File: config.mk
export PLATFORM = ihp-sg13g2
export DESIGN_NAME = mem_access_unit
export DESIGN_NICKNAME = d
export VERILOG_FILES = /design/src/rtl/mem_pkg.sv /design/src/rtl/mem_lane_fmt.sv /design/src/rtl/mem_access_unit.sv
export SDC_FILE = /design/constraint.sdc
export NUM_CORES = 1
export LEC_CHECK = 0
export ABC_CLOCK_PERIOD_IN_PS = 2190
export BUFFER_PORTS_ARGS = -buffer_cell sg13g2_buf_2
export CORE_ASPECT_RATIO = 0.6
export CORE_MARGIN = 20
export CORE_UTILIZATION = 55
export CTS_CLUSTER_SIZE = 7
export DETAILED_ROUTE_END_ITERATION = 8
export PLACE_DENSITY = 0.89
export SLEW_MARGIN = 20
export SYNTH_ARGS = -nofsm -noshare
export SYNTH_HDL_FRONTEND = slang
export SYNTH_HIERARCHICAL = 1
export SYNTH_SLANG_ARGS = --single-unit
File: constraint.sdc
create_clock -name clk -period 2.19 [get_ports clk]
set_input_delay 0.219 -clock clk [delete_from_list [all_inputs] [get_ports clk]]
set_output_delay 0.219 -clock clk [all_outputs]
set_load 0.01 [all_outputs]
File: src/rtl/mem_pkg.sv
// Shared encodings for the MEM-stage load/store sequencer: access sizes, FSM states,
// the latched request-control payload and the data width.
package mem_pkg;

    localparam int unsigned DATA_W = 32;
    localparam int unsigned SIZE_W = 2;

    typedef enum logic [SIZE_W-1:0] {
        SZ_BYTE = 2'b00,
        SZ_HALF = 2'b01,
        SZ_WORD = 2'b10,
        SZ_RSVD = 2'b11
    } size_e;

    typedef enum logic [2:0] {
        IDLE,
        ST_WR,
        LD_RD,
        LD_RSP,
        RMW_RD,
        RMW_WR,
        ERR
    } state_e;

    // Access formatting controls captured at the accept edge.
    typedef struct packed {
        size_e size;
        logic  sext;
    } req_ctl_t;

    // Byte and halfword stores need a read-modify-write; word and reserved do not.
    function automatic logic is_subword(input size_e size);
        return (size == SZ_BYTE) || (size == SZ_HALF);
    endfunction

endpackage

File: src/rtl/mem_lane_fmt.sv
// Combinational lane formatter: load lane extract + zero/sign extend, and store lane merge
// into the word read back from memory.
module mem_lane_fmt
    import mem_pkg::*;
(
    input  size_e             size,
    input  logic              sext,
    input  logic [1:0]        lane,
    input  logic [DATA_W-1:0] rd,
    input  logic [15:0]       wdata,
    output logic [DATA_W-1:0] ld_data_c,
    output logic [DATA_W-1:0] st_data_c
);

    logic [7:0]  byte_c;
    logic [15:0] half_c;

    // Little-endian lanes: byte k at bits [8k+7:8k], half h at bits [16h+15:16h].
    always_comb begin
        byte_c    = rd[{lane, 3'b000} +: 8];
        half_c    = rd[{lane[1], 4'b0000} +: 16];
        ld_data_c = rd;
        st_data_c = rd;
        case (size)
            SZ_BYTE: begin
                ld_data_c = {{(DATA_W-8){sext & byte_c[7]}}, byte_c};
                st_data_c[{lane, 3'b000} +: 8] = wdata[7:0];
            end
            SZ_HALF: begin
                ld_data_c = {{(DATA_W-16){sext & half_c[15]}}, half_c};
                st_data_c[{lane[1], 4'b0000} +: 16] = wdata;
            end
            default: begin
                ld_data_c = rd;
                st_data_c = rd;
            end
        endcase
    end

endmodule

File: src/rtl/mem_access_unit.sv
// MEM-stage load/store sequencer driving a registered-read data memory.
// Optional MISALIGN_TRAP_EN: misaligned half/word requests go to ERR and pulse err.
module mem_access_unit
    import mem_pkg::*;
#(
    parameter int unsigned MEM_WORDS = 64,
    parameter int unsigned TAG_W     = 5
) (
    input  logic              clk,
    input  logic              rst,
    input  logic              req_valid,
    output logic              req_ready,
    input  logic              req_we,
    input  logic [1:0]        req_size,
    input  logic              req_signed,
    input  logic [31:0]       req_addr,
    input  logic [31:0]       req_wdata,
    input  logic [TAG_W-1:0]  req_tag,
    output logic              resp_valid,
    output logic [31:0]       resp_rdata,
    output logic [TAG_W-1:0]  resp_tag,
    output logic              stall,
    output logic              err,
    output logic              dm_we,
    output logic              dm_re,
    output logic [31:0]       dm_addr,
    output logic [31:0]       dm_wd,
    input  logic [31:0]       dm_rd
);

    localparam int unsigned IDX_W = $clog2(MEM_WORDS);
    localparam int unsigned AQ_W  = IDX_W + 2;

    state_e            state;
    state_e            state_nxt;
    req_ctl_t          ctl_q;
    logic [AQ_W-1:0]   addr_q;
    logic [DATA_W-1:0] wdata_q;
    logic [TAG_W-1:0]  tag_q;
    logic              accept_c;
    logic              misalign_c;
    logic              err_c;
    logic [DATA_W-1:0] ld_data_c;
    logic [DATA_W-1:0] st_data_c;
    logic              addr_hi_unused;

    // Address bits above the word index wrap away silently.
    assign addr_hi_unused = ^req_addr[DATA_W-1:AQ_W];

    assign req_ready = (state == IDLE) && !rst;
    assign accept_c  = req_valid && req_ready;
    assign stall     = req_valid && !req_ready;

`ifdef MISALIGN_TRAP_EN
    always_comb begin
        misalign_c = 1'b0;
        case (size_e'(req_size))
            SZ_BYTE:          misalign_c = 1'b0;
            SZ_HALF:          misalign_c = req_addr[0];
            SZ_WORD, SZ_RSVD: misalign_c = |req_addr[1:0];
            default:          misalign_c = 1'b0;
        endcase
    end
    assign err = err_c;
`else
    assign misalign_c = 1'b0;
    assign err        = 1'b0;
`endif

    always_ff @(posedge clk) begin
        if (rst) begin
            state <= IDLE;
        end else begin
            state <= state_nxt;
        end
    end

    // Request fields are captured only at the accept edge.
    always_ff @(posedge clk) begin
        if (rst) begin
            ctl_q   <= '0;
            addr_q  <= '0;
            wdata_q <= '0;
            tag_q   <= '0;
        end else if (accept_c) begin
            ctl_q.size <= size_e'(req_size);
            ctl_q.sext <= req_signed;
            addr_q     <= req_addr[AQ_W-1:0];
            wdata_q    <= req_wdata;
            tag_q      <= req_tag;
        end
    end

    always_comb begin
        state_nxt = state;
        case (state)
            IDLE: begin
                if (accept_c) begin
                    if (misalign_c) begin
                        state_nxt = ERR;
                    end else if (!req_we) begin
                        state_nxt = LD_RD;
                    end else if (is_subword(size_e'(req_size))) begin
                        state_nxt = RMW_RD;
                    end else begin
                        state_nxt = ST_WR;
                    end
                end
            end
            LD_RD:                       state_nxt = LD_RSP;
            RMW_RD:                      state_nxt = RMW_WR;
            ST_WR, LD_RSP, RMW_WR, ERR:  state_nxt = IDLE;
            default:                     state_nxt = IDLE;
        endcase
    end

    // Strobes are gated by rst so nothing is written or returned in a reset cycle.
    always_comb begin
        dm_we      = 1'b0;
        dm_re      = 1'b0;
        resp_valid = 1'b0;
        err_c      = 1'b0;
        dm_wd      = '0;
        resp_rdata = '0;
        case (state)
            ST_WR, RMW_WR: dm_we      = !rst;
            LD_RD, RMW_RD: dm_re      = !rst;
            LD_RSP:        resp_valid = !rst;
            ERR:           err_c      = !rst;
            default:       dm_we      = 1'b0;
        endcase
        if (dm_we) begin
            dm_wd = (state == ST_WR) ? wdata_q : st_data_c;
        end
        if (resp_valid) begin
            resp_rdata = ld_data_c;
        end
    end

    assign dm_addr  = DATA_W'({addr_q[AQ_W-1:2], 2'b00});
    assign resp_tag = tag_q;

    mem_lane_fmt u_lane_fmt (
        .size      (ctl_q.size),
        .sext      (ctl_q.sext),
        .lane      (addr_q[1:0]),
        .rd        (dm_rd),
        .wdata     (wdata_q[15:0]),
        .ld_data_c (ld_data_c),
        .st_data_c (st_data_c)
    );

endmodule
==> out/qor.csv, run 1 <==
stage,metric,value,unit
routing,drc,0,
sta,worstMarginPinSlew,394,ps
worst_hold_path,min-delay-path-class,in -> reg,
grt,grt_max_degree,9,
synthesis,yosys_register_bits,51,
cells_and_area,nets,925,
synthesis,ys_seq_area_share,31.0,%
worst_setup_path,endpoint,dm_wd[26],
power,peakVddDrop,3.61,mV
clock_network,clk_latency,180,ps
worst_setup_path,critPathLaunch,addr_q[1],
worst_setup_path,crit_required,1970,ps
sta,fin_crit,1920,ps
worst_setup_path,cp_max_fo,8,
sta,finClkSkew,1.99,ps
routing,wl_per_cell,27.1,µm
floorplan,nWellTaps,0,
grt,antenna_found_initial,0,
placed_design,portBuffers,163,
cells_and_area,fill_cells,734,
placed_design,dp_hpwl,19000,µm
power,net-switching-power,623,µW
routing,postRouteAntennaNets,0,
sta,drv_fanout,0,
worst_setup_path,cp.arrival,1700,ps
power,leakagePower,0.322,µW
grt,grt_pass1_wl,32800,µm
floorplan,pin_count,215,
sta,rsz0062_at_grt,false,
job,maxCapViolCount,0,
clock_network,cts_resized,0,
floorplan,die_x,196,µm
synthesis,synth_area_leader_cell,dfrbpq_1,
grt,grt_overflow,0,
clock_network,cts_hold_buf,0,
worst_setup_path,cp.depth,8,
sta,setup_violations,0,
worst_setup_path,path_buf_inv,3,
clock_network,cts_buffers,9,
power,p_clk_share,21.1,%
power,internal-power,1960,µW
routing,via_per_inst,5.90,
power,pwr-share-comb,23.9,%
floorplan,coreArea,14200,µm²
clock_network,cts_tree,done,
synthesis,synthFlopType,dfrbpq_1,
power,power_density,262,nW/µm²
outcome,outcome,completed,
routing,firstDrtPassIters,4,
power,switching_share,24.1,%
floorplan,core.rowCount,24,
routing,drt-metal2-wl,10300,µm
sta,fin_tns_setup,0,ps
floorplan,die_area,26200,µm²
sta,min_period_over_period,87.8,%
floorplan,start_util,56.9,%
sta,relSlewSlack,84.3,%
synthesis,synth_cell_types,32,
routing,wirelength,22200,µm
sta,slew_viol_final,0,
clock_network,postCtsSetupBuffers,0,
worst_setup_path,worstSetupStartpointType,flop,
cells_and_area,area_growth,22.5,%
placed_design,routabilityCongestion,0.613,
routing,dr_wl_metal4,1450,µm
synthesis,syn_area_per_cell,13.7,µm²
worst_setup_path,cp_common_cell,buf_1,
clock_network,cts_sinks,51,
power,pwr-share-seq,54.9,%
synthesis,netlist.area_leader.share,31.0,%
worst_setup_path,r2r_slack,600,ps
routing,wl_metal3,10300,µm
synthesis,synthCells,588,
grt,grt_pass1_vias,4753,
worst_setup_path,cp_slowest_cell,dfrbpq_1,
synthesis,yosysMostFrequentCell,nor3_1,
sta,fmax,520,MHz
clock_network,clkTransAtPathRegs,30,ps
synthesis,synth_area,8050,µm²
worst_setup_path,crit_chain,buf_1 > nor2b_2 > buf_1 > a22oi_1 > o21ai_1 > nor2_1 > nor3_1 > buf_2,
cells_and_area,post-route-util,69.7,%
routing,drt_iter0_drc,379,
worst_setup_path,r2r_start,state[1],
cells_and_area,diodes,0,
floorplan,dieHeight,134,µm
synthesis,synth_area_leaders,"dfrbpq_1 31%, mux2_1 13%, nor3_1 7.2%",
sta,final_hold_viol_count,0,
cells_and_area,drive_above_1_share,22.7,%
routing,vias,4837,
worst_setup_path,path_class,reg -> out,
worst_setup_path,slowest_delay,260,ps
worst_setup_path,crit_family,buffers and inverters,
power,finalPower,2580,µW
clock_network,cts_root_buf,buf_8,
synthesis,synth_common_cells,"64 x nor3_1, 60 x buf_1, 60 x nor2b_1, 59 x mux2_1, 51 x dfrbpq_1",
grt,grt.total_usage,11.0,%
worst_setup_path,critPathCaptureType,output pin,
clock_network,cts_buffer_depth,2,
synthesis,yosys_warnings,4,
clock_network,htreeDepth,3,
worst_setup_path,reg2regPathDepth,6,
worst_setup_path,reg2reg_to,wdata_q[1],
[cell type report]
type	instances	area [µm²]	share of cell area, %
clock buffer	9	212	2.15
clock inverter	5	27.2	0.276
inverter	22	122	1.23
multi-input combinational	432	4530	45.9
sequential	51	2500	25.3
tie	78	566	5.74
timing repair buffer	223	1920	19.4
[routing by layer]
| layer | part of all wire, % | GRT usage (%) |
|---|---|---|
| Metal2 | 46 | 25.7 |
| Metal3 | 47 | 18.6 |
| Metal4 | 6.5 | 0.435 |
| Metal5 | 0.59 | 0.0790 |
[cell families after synthesis]
| kind of cell | Yosys count | synth area share [%] |
|---|---|---|
| xor+xnor | 1 | 0.180 |
| simple gates | 264 | 28.9 |
| compound gates | 108 | 13.8 |
| flops | 51 | 31.0 |
| mux | 59 | 13.3 |
| buf+inv | 103 | 12.6 |
| other cells | 2 | 0.180 |
[worst min path at each step]
stage / start / to / slack (ps) / cells past startpoint
2_1_floorplan: state[2] / state[1] / 320 / 2
3_5_place_dp: addr_q[3] / addr_q[3] / 380 / 2
4_1_cts: req_tag[3] / resp_tag[3] / 210 / 2
5_1_grt: req_tag[3] / resp_tag[3] / 200 / 2
3_3_place_gp: state[2] / state[1] / 360 / 1
6_report: req_wdata[24] / wdata_q[24] / 230 / 2
[layout by cell type (no fill, tap or decap), types with 2 or more instances in the layout]
master      n
nand2_1    34
dfrbpq_1   51
buf_8       9
inv_1      26
a21o_1     14
nor3_1     64
buf_2     165
nor4_1      3
a22oi_1    45
mux2_1     59
tielo      27
a21oi_1     5
and3_1      3
nor2_1     39
nand3b_1    2
buf_1      58
nand2_2     2
and2_1     44
tiehi      51
nor2b_1    60
nor2_2      5
nand2b_1    3
o21ai_1    44
[flip-flops by register name (all words and copies together), names as in the netlist]
signal	flops
addr_q	8
state	3
resp_tag	5
ctl_q	3
wdata_q	32
[worst register-to-register path, stage by stage, from the launching register on]
cell,delay [ps]
dfrbpq_1,230
buf_1,150
nor4_2,180
and2_1,210
buf_1,240
buf_1,250
mux2_1,210
[power by group through the flow]
stage / clock [µW] / combinational, µW / sequential, µW
6_report: 546 / 618 / 1420
5_1_grt: 590 / 667 / 1430
4_1_cts: 555 / 604 / 1420
3_5_place_dp: 0 / 601 / 1430
3_3_place_gp: 0 / 577 / 1430
2_1_floorplan: 0 / 474 / 1400
[metrics by stage]
stage          area, µm²  cells  hold WS, ps  setup WS (ps)
5_1_grt             9870    820          205            180
6_report            9870    820          228            266
3_5_place_dp        9630    806          377            511
2_1_floorplan       8610    664          324           1010
3_3_place_gp        9630    806          363            617
4_1_cts             9870    820          211            303
Note: power is estimated with default switching activity, not from simulation.
==> run 2, diff against run 1 <==
--- a/config.mk
+++ b/config.mk
@@ -12,7 +12,7 @@
 export CORE_UTILIZATION = 55
 export CTS_CLUSTER_SIZE = 7
 export DETAILED_ROUTE_END_ITERATION = 8
-export PLACE_DENSITY = 0.89
+export PLACE_DENSITY_LB_ADDON = 0.12
 export SLEW_MARGIN = 20
 export SYNTH_ARGS = -nofsm -noshare
 export SYNTH_HDL_FRONTEND = slang
==> run 2 against run 1 <==
  * Critical path depth increased by 1
  * Global-route usage about the same
  * Hold slack improved by 3.7 ps
  * First-iteration DRC count decreased by 7.4%
  * Fmax increased by 3.5%
  * Clock skew increased by 1.7 ps
  * Register-to-register slack improved by 100 ps
  * Critical path type unchanged
  * Largest power group unchanged
==> out/qor.csv, run 2 (synthesized netlist as in run 1, its figures left out) <==
stage,metric,value,unit,change
outcome,outcome,completed,,
grt,antenna_found_initial,0,,unchanged
worst_setup_path,cp_slowest_cell,dfrbpq_1,,
worst_hold_path,worstHoldStart,req_wdata[25],,
floorplan,die_area,26200,µm²,unchanged
clock_network,cts_root_buf,buf_8,,
worst_setup_path,worstSetupStartpointType,flop,,
sta,fin_crit,1860,ps,-65.9 ps
sta,setup_violations,0,,unchanged
clock_network,cts_sinks,51,,unchanged
cells_and_area,fill_cells,759,,+3.4%
worst_setup_path,cp.depth,9,,+1
worst_setup_path,critPathCaptureType,output pin,,
floorplan,core.rowCount,24,,unchanged
sta,fmax,538,MHz,+3.5%
cells_and_area,multi_input_area,4530,µm²,unchanged
routing,drc,0,,unchanged
worst_setup_path,cp_common_cell,buf_1,,
sta,min_period_over_period,84.8,%,-3.0 points
sta,drv_fanout,0,,unchanged
clock_network,cts_hold_buf,0,,unchanged
sta,slew_viol_final,0,,unchanged
routing,vias,4762,,-1.6%
cells_and_area,largest_register_ff_count,32,,unchanged
routing,firstDrtPassIters,5,,+1
cells_and_area,max_flop_register,wdata_q,,
power,peakVddDrop,6.31,mV,+75%
clock_network,cts_buffers,9,,unchanged
worst_setup_path,critPathLaunch,addr_q[1],,
floorplan,pin_count,215,,unchanged
sta,relSlewSlack,84.9,%,+0.59 points
sta,finClkSkew,3.72,ps,+1.72 ps
cells_and_area,diodes,0,,unchanged
worst_setup_path,path_class,reg -> out,,
cells_and_area,layout_commonest_cell,buf_2,,
worst_setup_path,r2r_slack,700,ps,+100 ps
power,power_density,262,nW/µm²,+0.18%
clock_network,clkTransAtPathRegs,30,ps,about the same
worst_setup_path,path_buf_inv,4,,+1
clock_network,postCtsSetupBuffers,0,,unchanged
grt,grt_pass1_vias,4707,,-0.97%
worst_setup_path,crit_chain,buf_1 > buf_1 > nor2b_2 > buf_1 > a22oi_1 > o21ai_1 > nor2_1 > nor3_1 > buf_2,,
placed_design,portBuffers,163,,unchanged
floorplan,nWellTaps,0,,unchanged
sta,worstMarginPinSlew,379,ps,-14.8 ps
job,maxCapViolCount,0,,unchanged
grt,grt_overflow,0,,unchanged
grt,grt_pass1_wl,33100,µm,+0.99%
cells_and_area,area_growth,22.6,%,about the same
routing,wl_per_cell,27.4,µm,+1.3%
routing,via_per_inst,5.80,,-1.7%
cells_and_area,fin_area,9870,µm²,about the same
floorplan,coreArea,14200,µm²,unchanged
cells_and_area,nets,926,,+0.11%
clock_network,clk_latency,180,ps,about the same
clock_network,cts_buffer_depth,2,,unchanged
floorplan,die_x,196,µm,unchanged
cells_and_area,drive_above_1_share,22.5,%,-0.15 points
worst_setup_path,reg2regPathDepth,5,,-1
clock_network,htreeDepth,3,,unchanged
worst_setup_path,cp_max_fo,8,,unchanged
cells_and_area,layout_common_cells,"164 x buf_2, 64 x nor3_1, 60 x nor2b_1, 60 x buf_1, 59 x mux2_1",,
routing,postRouteAntennaNets,0,,unchanged
placed_design,placed_area,9630,µm²,about the same
worst_setup_path,r2r_start,state[2],,
worst_hold_path,min-delay-path-class,in -> reg,,
routing,drt_iter0_drc,351,,-7.4%
sta,rsz0062_at_grt,false,,
floorplan,start_util,56.9,%,unchanged
grt,grt_max_degree,9,,unchanged
sta,hold_ws,231,ps,+3.68 ps
sta,final_hold_viol_count,0,,unchanged
worst_setup_path,slowest_delay,240,ps,-20 ps
clock_network,cts_resized,0,,unchanged
clock_network,cts_tree,done,,
sta,fin_tns_setup,0,ps,unchanged
cells_and_area,seq_area,2500,µm²,unchanged
worst_setup_path,crit_required,1970,ps,about the same
cells_and_area,post-route-util,69.8,%,about the same
worst_setup_path,cp.arrival,1640,ps,-60 ps
routing,wirelength,22500,µm,+1.4%
placed_design,dp_hpwl,19400,µm,+2.1%
worst_setup_path,endpoint,dm_wd[29],,
placed_design,routabilityCongestion,0.582,,-5.1%
worst_setup_path,reg2reg_to,wdata_q[4],,
floorplan,dieHeight,134,µm,unchanged
worst_setup_path,crit_family,buffers and inverters,,
power,leakagePower,0.315,µW,-2.1%
grt,grt.total_usage,11.0,%,+0.019 points
## run 2: changes by cell type in the layout (fill, tap and decap cells not counted)
cell | before | now
buf_1 | 58 | 60
buf_2 | 165 | 164
## run 2: worst register-to-register path, stage delays in order (launching register included)
cell	delay (ps)
dfrbpq_1	250
nor4_2	210
and2_1	250
buf_1	220
buf_1	230
mux2_1	210
## run 2: per-layer routing
layer	wire [µm]	part of all wire, %	up-vias	global-route usage [%]
Metal1	-	-	2392	-
Metal5	73	0.32	-	0
Metal4	894	4.0	8	0.0695
Metal3	10400	46	199	18.6
Metal2	11200	50	2163	26.3
## run 2: how the worst min path moves through the flow
stage	to	slack (ps)	cells after the start
floorplan	state[1]	320	2
global placement	state[2]	350	1
detailed placement	state[2]	370	1
CTS	wdata_q[0]	220	2
global route	wdata_q[3]	210	2
finish	wdata_q[25]	230	2
## run 2: per-stage QoR
stage | setup WS, ps | total power, µW | instances
6_report | 332 | 2590 | 821
5_1_grt | 222 | 2690 | 821
4_1_cts | 354 | 2590 | 821
3_5_place_dp | 561 | 2030 | 807
3_3_place_gp | 603 | 2010 | 807
2_1_floorplan | 1010 | 1880 | 664
## run 2: final cells by class
cell class | instances | area share (%)
inverters | 22 | 1.23
clock buffers | 9 | 2.15
clock inverters | 5 | 0.276
repair buffers | 224 | 19.5
tie cells | 78 | 5.73
flip-flops and latches | 51 | 25.3
multi-input cells | 432 | 45.8
## run 2: power by group
| part | switching [µW] | internal, µW |
|---|---|---|
| Clock | 239 | 309 |
| Sequential | 54.2 | 1360 |
| Combinational | 335 | 287 |
